File: src/rtl/mc_controller.sv
// rtl/mc_controller.sv - multi-core fetch/decode/execute sequencing controller
// Moore strobes decoded from state, wait counter and the opcode/zero flag latched in DECODE.
module mc_controller #(
  parameter int IR_W    = 16,
  parameter int OPC_W   = 8,
  parameter int N_CORES = 4,
  parameter int MEM_LAT = 2,
  parameter int Z_MODE  = 0,
  parameter int CNT_W   = 32
) (
  input  logic               clk,
  input  logic               rst,
  input  logic               start,
  input  logic [IR_W-1:0]    IR,
  input  logic [N_CORES-1:0] z,
  output logic               fetch_rd,
  output logic               ir_load,
  output logic               pc_inc,
  output logic               pc_load,
  output logic               mem_rd,
  output logic               reg_ld,
  output logic               mem_wr,
  output logic               alu_en,
  output logic [2:0]         alu_op,
  output logic               busy,
  output logic               done,
  output logic               err,
  output logic [CNT_W-1:0]   cycle_count
);

  localparam int WC_W = $clog2(MEM_LAT) + 1;
  localparam logic [WC_W-1:0] FETCH_LAST = WC_W'(MEM_LAT - 1);
  localparam logic [WC_W-1:0] WAIT_LAST  = WC_W'((MEM_LAT > 1) ? (MEM_LAT - 2) : 0);

  localparam logic [OPC_W-1:0] OP_NOP   = OPC_W'(0);
  localparam logic [OPC_W-1:0] OP_LDA   = OPC_W'(1);
  localparam logic [OPC_W-1:0] OP_STA   = OPC_W'(2);
  localparam logic [OPC_W-1:0] OP_ADD   = OPC_W'(3);
  localparam logic [OPC_W-1:0] OP_MUL   = OPC_W'(4);
  localparam logic [OPC_W-1:0] OP_INC   = OPC_W'(5);
  localparam logic [OPC_W-1:0] OP_JMPNZ = OPC_W'(6);
  localparam logic [OPC_W-1:0] OP_JMP   = OPC_W'(7);
  localparam logic [OPC_W-1:0] OP_END   = OPC_W'(8);

  typedef enum logic [2:0] {
    S_IDLE, S_FETCH, S_LOADIR, S_DECODE, S_EXEC, S_WAIT
  } state_t;

  state_t             state_q, state_d;
  logic [WC_W-1:0]    wcnt_q, wcnt_d;
  logic [OPC_W-1:0]   opc_q, opc_d;
  logic               zc_q, zc_d;
  logic [CNT_W-1:0]   cnt_q, cnt_d;
  logic               zc_now;

  assign zc_now      = (Z_MODE != 0) ? (|z) : (&z);
  assign busy        = (state_q != S_IDLE);
  assign cycle_count = cnt_q;

  if (IR_W > OPC_W) begin : g_ir_hi
    logic unused_ir_hi;
    assign unused_ir_hi = ^IR[IR_W-1:OPC_W];
  end

  always_ff @(posedge clk) begin
    if (rst) begin
      state_q <= S_IDLE;
      wcnt_q  <= '0;
      opc_q   <= '0;
      zc_q    <= 1'b0;
      cnt_q   <= '0;
    end else begin
      state_q <= state_d;
      wcnt_q  <= wcnt_d;
      opc_q   <= opc_d;
      zc_q    <= zc_d;
      cnt_q   <= cnt_d;
    end
  end

  always_comb begin
    state_d  = state_q;
    wcnt_d   = wcnt_q;
    opc_d    = opc_q;
    zc_d     = zc_q;
    cnt_d    = cnt_q;
    fetch_rd = 1'b0;
    ir_load  = 1'b0;
    pc_inc   = 1'b0;
    pc_load  = 1'b0;
    mem_rd   = 1'b0;
    reg_ld   = 1'b0;
    mem_wr   = 1'b0;
    alu_en   = 1'b0;
    alu_op   = 3'd0;
    done     = 1'b0;
    err      = 1'b0;

    // Busy-cycle counter saturates rather than wrapping.
    if (state_q != S_IDLE && cnt_q != '1) begin
      cnt_d = cnt_q + CNT_W'(1);
    end

    case (state_q)
      S_IDLE: begin
        if (start) begin
          state_d = S_FETCH;
          wcnt_d  = '0;
          cnt_d   = '0;
        end
      end
      S_FETCH: begin
        fetch_rd = 1'b1;
        if (wcnt_q == FETCH_LAST) begin
          wcnt_d  = '0;
          state_d = S_LOADIR;
        end else begin
          wcnt_d = wcnt_q + WC_W'(1);
        end
      end
      S_LOADIR: begin
        ir_load = 1'b1;
        pc_inc  = 1'b1;
        state_d = S_DECODE;
      end
      S_DECODE: begin
        opc_d   = IR[OPC_W-1:0];
        zc_d    = zc_now;
        state_d = S_EXEC;
      end
      S_EXEC: begin
        state_d = S_FETCH;
        case (opc_q)
          OP_NOP: begin
          end
          OP_LDA: begin
            mem_rd = 1'b1;
            if (MEM_LAT == 1) begin
              reg_ld = 1'b1;
            end else begin
              wcnt_d  = '0;
              state_d = S_WAIT;
            end
          end
          OP_STA:   mem_wr = 1'b1;
          OP_ADD: begin
            alu_en = 1'b1;
            alu_op = 3'd0;
          end
          OP_MUL: begin
            alu_en = 1'b1;
            alu_op = 3'd1;
          end
          OP_INC: begin
            alu_en = 1'b1;
            alu_op = 3'd2;
          end
          OP_JMPNZ: pc_load = ~zc_q;
          OP_JMP:   pc_load = 1'b1;
          OP_END: begin
            done    = 1'b1;
            state_d = S_IDLE;
          end
          default:  err = 1'b1;
        endcase
      end
      S_WAIT: begin
        mem_rd = 1'b1;
        if (wcnt_q == WAIT_LAST) begin
          reg_ld  = 1'b1;
          wcnt_d  = '0;
          state_d = S_FETCH;
        end else begin
          wcnt_d = wcnt_q + WC_W'(1);
        end
      end
      default: state_d = S_IDLE;
    endcase
  end

endmodule

File: config.mk
export PLATFORM = asap7
export DESIGN_NAME = mc_controller
export DESIGN_NICKNAME = d
export VERILOG_FILES = /design/src/rtl/mc_controller.sv
export SDC_FILE = /design/constraint.sdc
export NUM_CORES = 1
export LEC_CHECK = 0
export BUFFER_PORTS_ARGS = -buffer_cell BUFx4_ASAP7_75t_R
export CORE_MARGIN = 1.2
export CORE_UTILIZATION = 35
export CORNER = TC
export DETAILED_ROUTE_END_ITERATION = 6
export GPL_TIMING_DRIVEN = 0
export RECOVER_POWER = 50
export SLEW_MARGIN = 40
export SYNTH_ARGS = -nofsm -noshare
export SYNTH_HDL_FRONTEND = slang
export SYNTH_SLANG_ARGS = --single-unit
File: constraint.sdc
# times in ps, capacitances in fF
create_clock -name clk -period 280 [get_ports clk]
set_input_delay 56 -clock clk [delete_from_list [all_inputs] [get_ports clk]]
set_output_delay 56 -clock clk [all_outputs]
set_load 3 [all_outputs]
==> results of run 1 <==
==> state kept, by name (all words and copies together), names as in the netlist <==
signal       flops
cycle_count     32
opc_q            8
state_q          3
wcnt_q           2
zc_q             1
==> worst min-delay path by stage <==
stage | from | endpoint | cells past startpoint
global placement | cycle_count[31]$_SDFF_PP0_ | cycle_count[31]$_SDFF_PP0_ | 1
CTS | rst | cycle_count[24]$_SDFF_PP0_ | 2
global route | rst | cycle_count[24]$_SDFF_PP0_ | 2
floorplan | rst | cycle_count[24]$_SDFF_PP0_ | 1
finish | rst | cycle_count[24]$_SDFF_PP0_ | 2
detailed placement | cycle_count[31]$_SDFF_PP0_ | cycle_count[31]$_SDFF_PP0_ | 1
==> cell usage after synthesis <==
cell type   n
AO21x1     19
BUFx4f      1
NAND2x1     9
NOR2x1      9
OR4x2       2
AOI211x1    1
AOI21x1     5
AOI221x1    3
OR5x1      10
OR2x2      12
AND2x2      6
AO221x1     1
AND5x1      7
BUFx2      14
AND3x1     19
DFFHQNx1   46
OA211x2    22
INVx1      49
BUFx3       2
OA21x2     13
TIELOx1     1
OR4x1      22
BUFx6f      1
AND4x1      9
NOR3x1      8
OR3x1      20
AO32x1      2
OAI21x1    10
==> where the power goes <==
part | switching [mW] | total [mW] | internal, mW
sequential | 0.0116 | 0.225 | 0.213
combinational | 0.129 | 0.292 | 0.163
clock | 0.0647 | 0.0925 | 0.0278
==> logic make-up (layout without fill, tap and decap cells) <==
family | after synthesis | after routing | synth area share (%)
flops | 46 | 46 | 34.6
other cells | 1 | 1 | 0.113
buf+inv | 67 | 220 | 9.29
simple gates | 133 | 133 | 34.1
compound gates | 76 | 76 | 21.9
==> critical path, stage by stage (launching register included) <==
cell and delay [ps]:
DFFHQNx1 61, BUFx3 24, INVx2 10, AND3x4 31, AND4x1 36, AND3x1 30, BUFx6f 20
==> final cells by class <==
type | count | area share [%]
multi-input cells | 209 | 39.2
tie cells | 1 | 0.0746
inverters | 49 | 3.96
clock inverters | 2 | 0.249
repair buffers | 149 | 26.1
well taps | 76 | 3.78
plain buffers | 14 | 2.86
clock buffers | 6 | 0.821
flip-flops and latches | 46 | 22.9
==> routing by layer <==
layer	vias to the layer above	routed length, um	track usage (%)
M3	227	532	15.5
M5	0	33	1.97
M2	2003	426	17.7
M6	0	0	0
M4	49	84	1.77
M1	1477	-	-
M7	-	0	0
==> metrics by stage <==
step / TNS (ps) / instances
after floorplan: -42.7 / 323
after global routing: -944 / 552
after detailed placement: -557 / 458
final: -676 / 552
after CTS: -476 / 520
after global placement: -542 / 458
==> repair_timing <==
item	4_1_cts	5_1_grt
endpoints found under the hold margin	0	0
cloned	2	1
gates resized for setup	53	31
setup endpoints to repair	41	47
pin swaps	32	33
setup buffers	56	33
==> results.txt, run 1 <==
Post-synthesis sequential area ratio: 34.6%
Crit end category: primary output
Final setup violation count: 40
Max Cap Viol: 0
Die height: 12.9 um
Critical Path Start Type: flop
Worst-case reg-to-reg path depth: 7
TritonCTS buffer count: 5
Placer Congestion: 0.566
Max-slew violations: 0
Final nets: 498
Area grow syn2layout: 51.2%
Post-route cell area: 58.6 um^2
Kind of critical path: reg2out
PwrDens: 10400 mW/mm^2
CP Max Fanout: 5
Clock Sink Count: 46
Number of iterations in the first detailed-routing pass: 4
# rows: 38
Critical Path Source: state_q[2]$_SDFFE_PP0P_
Core Util, Final: 54.5%
Routed length per placed instance: 1.95 um
Cell Area, Synth: 38.8 um^2
Antenna Cells: 0
Min Tclk post-route: 325 ps
Pre-CTS WS: -32.5 ps
DP HPWL: 709 um
Ys Warns: 1
Distinct cells, synth: 28
Die area: 167 um^2
Congestion Overflow GR: 0
Routed Wire Length: 1080 um
Largest cells by area after synthesis: DFFHQNx1, OA211x2, OR4x1
Seq cells post-synth: 46
Fraction of layout cells with a size suffix above 1: 51.7%
Largest net degree at the start of global routing: 15
Vias per cell: 6.80
CP Capture Point: alu_op[1]
Final worst slack: -45.5 ps
Hold WC Path Type: in2reg
Worst r2r src: cycle_count[15]$_SDFF_PP0_
Tcrit/Tclk final: 116%
Seq. cell area: 13.4 um^2
Hold_buf cts: 0
Cells after Synth: 323
Status: finished with violations
Worst relative slew slack: 79.9%
Core Area: 107 um^2
H-tree levels: 2
Port bufs: 59
DR DRC count: 0
Vias in the first global route: 3447
Multi-input logic area: 23.0 um^2
First-pass GRT wire length: 1670 um
Peak VDD IR: 4.80 mV
Dominant cell type by area after synthesis: DFFHQNx1
WP data arrival: 269 ps
Clock buffer depth: 2
Worst-path clk slew: 45 ps
TritonCTS clock tree: built
Iteration-0 DRC Markers: 60
Leak: 71.4 nW
Failing checks: setup timing
WHS: 12.7 ps
Worst-Skew Late Latency: 58 ps
Starting Density: 36.1%
Avg Inst Size Synth: 0.120 um^2
Most common cell after layout, fill and taps aside: BUFx3
R2r endpoint: cycle_count[0]$_SDFF_PP0_
Most frequent cells in the layout: BUFx3, BUFx4, INVx1, DFFHQNx1, BUFx6f
Worst Max-Slew Pin Slew: 64.3 ps
Num ports: 69
Worst Skew: 7.05 ps
Fillers: 599
Post-synth top area share: 34.6%
Fmax: 3.07 GHz
RSZ-0062 raised after global routing: true
Vias after detailed routing: 3756
Final hold vios: 0
Total power: 609 uW
Placed Area: 47.0 um^2
Worst EP required: 224 ps
Net Count, Synth: 346
Die X-Extent: 12.9 um
GRT Total Usage: 7.61%
Reg2Reg Setup Slack: -23 ps
Antenna viol nets, final: 0
Root buffer cell: BUFx2
Power figures use the tool's default switching activity.
==> run 2: changes to the inputs <==
- ABC_AREA: unset -> 1
==> results.txt, run 2 <==
Status: finished with violations
Failing checks: setup timing
Ys flop type: DFFHQNx1
Clock Sink Count: 46 (unchanged)
Placed Area: 54.4 um^2 (+16%)
Fmax: 2.99 GHz (-2.6%)
Most frequent cells in the layout: NOR2x1, INVx1, BUFx4
Cell Area, Synth: 46.1 um^2 (+19%)
Reg2Reg Setup Slack: -23 ps (about the same)
Antenna Cells: 0 (unchanged)
Flop pwr share: 47.2% (+10 points)
Number of iterations in the first detailed-routing pass: 4 (unchanged)
Final nets: 534 (+7.2%)
Post-route cell area: 61.1 um^2 (+4.4%)
Fraction of layout cells with a size suffix above 1: 40.2% (-11 points)
Avg Inst Size Synth: 0.114 um^2 (-4.7%)
Gate power share: 28.1% (-20 points)
Antenna viol nets, final: 0 (unchanged)
Crit end category: primary output
Die height: 13.9 um (+7.4%)
Max Cap Viol: 0 (unchanged)
Dominant cell type by area after synthesis: DFFHQNx1
Area grow syn2layout: 32.7%
Seq cells post-synth: 46 (unchanged)
Net Count, Synth: 426 (+23%)
Final setup violation count: 33 (-18%)
Hold_buf cts: 0 (unchanged)
Min Tclk post-route: 334 ps (+8.74 ps)
Iteration-0 DRC Markers: 31 (-48%)
Worst Max-Slew Pin Slew: 70.2 ps (+5.98 ps)
GRT Total Usage: 6.23% (-1.4 points)
Largest register FFs: 32 (unchanged)
Final hold vios: 0 (unchanged)
RSZ-0062 raised after global routing: true
Tcrit/Tclk final: 119% (+3.1 points)
Clock buffer depth: 2 (unchanged)
Congestion Overflow GR: 0 (unchanged)
Peak VDD IR: 2.11 mV (-56%)
P_sw: 128 uW (-37%)
Kind of critical path: reg2out
# rows: 41 (+7.9%)
WHS: 15.4 ps (+2.75 ps)
Port bufs: 58 (-1.7%)
Die area: 192 um^2 (+15%)
Worst EP required: 224 ps (about the same)
TritonCTS buffer count: 5 (unchanged)
Hold WC Path Type: in2reg
M2 wire length: 427 um (+0.23%)
Core Util, Final: 48.5% (-6.0 points)
Routed Wire Length: 1000 um (-6.8%)
Largest net degree at the start of global routing: 14 (-1)
TritonCTS clock tree: built
Die X-Extent: 13.9 um (+7.4%)
Worst-Skew Late Latency: 59 ps (about the same)
First-pass GRT wire length: 1570 um (-6.2%)
Starting Density: 36.5% (+0.47 points)
Switching share of power: 29.9% (-3.8 points)
Finished Layout Cells: 594 (+7.6%)
Post-synth ARST share: 0% (unchanged)
Core Area: 126 um^2 (+17%)
Worst-path clk slew: 26 ps (-19 ps)
Most numerous cell in the Yosys netlist: NOR2x1
Dpl cells: 543 (+19%)
Distinct cells, synth: 34 (+21%)
Post-synthesis sequential area ratio: 29.1% (-5.5 points)
Worst Skew: 4.99 ps (-2.06 ps)
Vias per cell: 5.89 (-13%)
M3 routed WL: 488 um (-8.3%)
Critical Path Start Type: flop
Final worst slack: -54.2 ps (-8.74 ps)
Setup TNS: -487 ps (+189 ps)
M4 wire len: 71 um (-15%)
Largest cells by area after synthesis: DFFHQNx1, NOR2x1, NAND2x1
PwrDens: 7010 mW/mm^2 (-33%)
Cells after Synth: 403 (+25%)
Vias in the first global route: 3280 (-4.8%)
CP Max Fanout: 5 (unchanged)
Num ports: 69 (unchanged)
H-tree levels: 2 (unchanged)
Most common cell after layout, fill and taps aside: NOR2x1
DP HPWL: 759 um (+7.2%)
WP data arrival: 278 ps (+9 ps)
Placer Congestion: 0.549 (-3.1%)
Int Power: 300 uW (-26%)
Leak: 65.9 nW (-7.7%)
Root buffer cell: BUFx4
Post-synth top area share: 29.1% (-5.5 points)
Vias after detailed routing: 3498 (-6.9%)
Ys Warns: 1 (unchanged)
Clock power frac: 24.7% (+9.5 points)
Max-slew violations: 0 (unchanged)
Post-synth top cells: NOR2x1, INVx1, NAND2x1
Routed length per placed instance: 1.69 um (-13%)
Fillers: 681 (+14%)
DR DRC count: 0 (unchanged)
Worst relative slew slack: 78.1% (-1.9 points)
## run 2: timing repair
item                       4_1_cts  5_1_grt
setup buffers                   27       16
setup endpoints to repair       37       46
gates resized for setup         45       26
pin swaps                        9        7
## run 2: metal layers
metal	vias up	track usage, %	share of wire (%)
M1	1475	-	-
M2	1841	14.1	43
M3	153	13.0	49
M4	29	2.10	7.1
M5	0	1.07	1.6
M6	0	0	0
M7	-	0	0
## run 2: cell type report
cell class	instances	area [um^2]	share of cell area (%)
Tap cell	82	2.39	3.91
Clock buffer	7	0.656	1.07
Multi-Input combinational cell	282	29.2	47.8
Clock inverter	1	0.0729	0.119
Buffer	14	1.78	2.91
Timing Repair Buffer	101	10.7	17.5
Tie cell	1	0.0437	0.0715
Sequential cell	46	13.4	21.9
Inverter	60	2.86	4.67
## run 2: worst paths after layout
path | from | to | cells past startpoint
max | opc_q[6]$_SDFFE_PP0P_ | alu_en | 6
min | rst | wcnt_q[1]$_SDFFE_PP0P_ | 2
max reg2reg | cycle_count[25]$_SDFF_PP0_ | cycle_count[16]$_SDFF_PP0_ | 9
min reg2reg | cycle_count[27]$_SDFF_PP0_ | cycle_count[27]$_SDFF_PP0_ | 1
## run 2: critical path, cell delays in order (launching register included)
cell and delay [ps]:
DFFHQNx1 59, AND4x2 48, BUFx6f 23, AND3x1 24, AO21x1 23, AND2x2 25, BUFx6f 18
## run 2: cell families after synthesis
family	after synthesis	synth area share, %
simple gates	209	44.0
buf+inv	74	8.86
compound gates	72	17.6
flops	46	29.1
xor+xnor	1	0.348
other cells	1	0.0949
## run 2: power by group through the flow
stage	Clock [mW]	Combinational, mW	Sequential [mW]
final	0.106	0.120	0.202
after floorplan	0	0.0680	0.211
after global routing	0.114	0.126	0.203
after global placement	0	0.0857	0.211
after detailed placement	0	0.0861	0.211
after CTS	0.109	0.103	0.203
## run 2: through the flow
step / setup slack (ps) / power, mW
final: -54.2 / 0.428
after global routing: -60.5 / 0.442
after CTS: -50.3 / 0.415
after global placement: -33.9 / 0.297
after floorplan: 1.62 / 0.279
after detailed placement: -31.9 / 0.297
==> run 3: changes to the inputs <==
- clock period: 280 -> 380 ps (I/O delays scaled with it)
==> results.txt, run 3 (same netlist as run 2, synthesis figures left out) <==
Status: complete, no violations
Worst Max-Slew Pin Slew: 98.9 ps (+28.7 ps)
Crit path largest cell delay: 61 ps (+2 ps)
Setup TNS: 0 ps (+487 ps)
Clock buffer depth: 2 (unchanged)
Min Tclk post-route: 369 ps
Die area: 192 um^2 (unchanged)
Worst-path clk slew: 26 ps (about the same)
Starting Density: 36.5% (unchanged)
Total power: 290 uW (-32%)
Leak: 53.2 nW (-19%)
CP Max Fanout: 7 (+2)
Port bufs: 58 (unchanged)
Hold Path Sink: wcnt_q[1]$_SDFFE_PP0P_
Worst-Skew Late Latency: 59 ps (about the same)
Reg2Reg Setup Slack: 76 ps (+98 ps)
Congestion Overflow GR: 0 (unchanged)
H-tree levels: 2 (unchanged)
Vias per cell: 5.93 (+0.72%)
First-pass GRT wire length: 1530 um (-2.7%)
WHS: 35.7 ps (+20.3 ps)
Routed Wire Length: 930 um (-7.3%)
Worst Skew: 4.13 ps (-0.864 ps)
Fraction of layout cells with a size suffix above 1: 32.6% (-7.7 points)
TritonCTS clock tree: built
Num ports: 69 (unchanged)
Hold WC Path Type: in2reg
Max stage delay cell, worst path: DFFHQNx1
Final nets: 492 (-7.9%)
RSZ-0062 raised after global routing: false
Worst relative slew slack: 69.1% (-9.0 points)
Crit end category: primary output
Largest register FFs: 32 (unchanged)
Routed length per placed instance: 1.68 um (-0.22%)
Die X-Extent: 13.9 um (unchanged)
Worst EP required: 304 ps (+80 ps)
Core Util, Final: 43.8% (-4.6 points)
Hold Path Origin: rst
Largest net degree at the start of global routing: 14 (unchanged)
Final setup violation count: 0 (-100%)
PwrDens: 5250 mW/mm^2 (-25%)
Critical Path Start Type: flop
Fmax: 2.71 GHz
Antenna Cells: 0 (unchanged)
Most frequent cells in the layout: NOR2x1, BUFx4, INVx1
Final hold vios: 0 (unchanged)
Placer Congestion: 0.545 (-0.66%)
Tcrit/Tclk final: 97.2%
Core Area: 126 um^2 (unchanged)
Crit-path cells: AND4x2, INVx1, OR3x1, NAND2x1, NOR3x1, BUFx4
Worst r2r src: state_q[1]$_SDFFE_PP0P_
WP data arrival: 293 ps (+15 ps)
Hold Path Depth: 2 (unchanged)
Delay-heaviest family, CP: simple AND/OR/NAND/NOR gates
# rows: 41 (unchanged)
Die height: 13.9 um (unchanged)
Kind of critical path: reg2out
Clock Sink Count: 46 (unchanged)
Buf+Inv Stages, Crit Path: 2 (unchanged)
Area grow syn2layout: 20.0%
TritonCTS buffer count: 5 (unchanged)
Root buffer cell: BUFx4
Iteration-0 DRC Markers: 32 (+3.2%)
Max Cap Viol: 0 (unchanged)
GRT Total Usage: 6.06% (-0.18 points)
DR DRC count: 0 (unchanged)
Most common cell after layout, fill and taps aside: NOR2x1
Vias in the first global route: 3177 (-3.1%)
Number of iterations in the first detailed-routing pass: 3 (-1)
DP HPWL: 749 um (-1.4%)
Vias after detailed routing: 3274 (-6.4%)
Antenna viol nets, final: 0 (unchanged)
Max-slew violations: 0 (unchanged)
Worst-case reg-to-reg path depth: 9 (unchanged)
Peak VDD IR: 1.75 mV (-17%)
R2r endpoint: cycle_count[8]$_SDFF_PP0_
run 3: timing repair:
item / in CTS / in global routing
setup buffers: 1 / 0
gates resized for setup: 2 / 3
hold buffers: 0 / 0
pin swaps: 0 / 0
endpoints found under the setup margin: 4 / 1
run 3: through the flow:
step | setup slack [ps] | cells | cell area (um^2)
global placement | 37.3 | 543 | 54.4
finish | 10.6 | 552 | 55.3
floorplan | 74.2 | 403 | 46.1
global route | 0.411 | 552 | 55.3
CTS | 3.20 | 552 | 55.2
detailed placement | 36.2 | 543 | 54.4
run 3: worst max-delay path by stage:
stage	slack, ps	from	depth (start not counted)	end
final	11	opc_q[4]$_SDFFE_PP0P_	6	err
after global routing	0.4	opc_q[4]$_SDFFE_PP0P_	6	err
after global placement	37	state_q[2]$_SDFFE_PP0P_	8	err
after CTS	3	state_q[2]$_SDFFE_PP0P_	8	err
after detailed placement	36	state_q[2]$_SDFFE_PP0P_	8	err
after floorplan	74	state_q[2]$_SDFFE_PP0P_	7	err
run 3: final cells by class:
cell class / instances / area [um^2]
tie: 1 / 0.0437
inverter: 60 / 2.74
clock inverter: 1 / 0.0729
fill: 698 / 70.8
clock buffer: 7 / 0.656
timing repair buffer: 59 / 6.01
multi-input combinational: 282 / 28.6
tap: 82 / 2.39
sequential: 46 / 13.4
buffer: 14 / 1.36
run 3: routing by layer:
metal	global-route usage (%)	up-vias	wire length, um	part of all wire, %
M1	-	1391	-	-
M2	13.9	1727	402	43
M3	12.1	129	443	48
M4	2.35	27	69	7.4
M5	1.15	0	15	1.6
M6	0	0	0	0
M7	0	-	0	0
run 3: power by group:
| group | switching, mW | leakage, nW | internal [mW] |
|---|---|---|---|
| registers | 0.00235 | 10.1 | 0.147 |
| clock network | 0.0477 | 0.810 | 0.0302 |
| logic | 0.0376 | 42.3 | 0.0254 |
| total | 0.0876 | 53.2 | 0.202 |
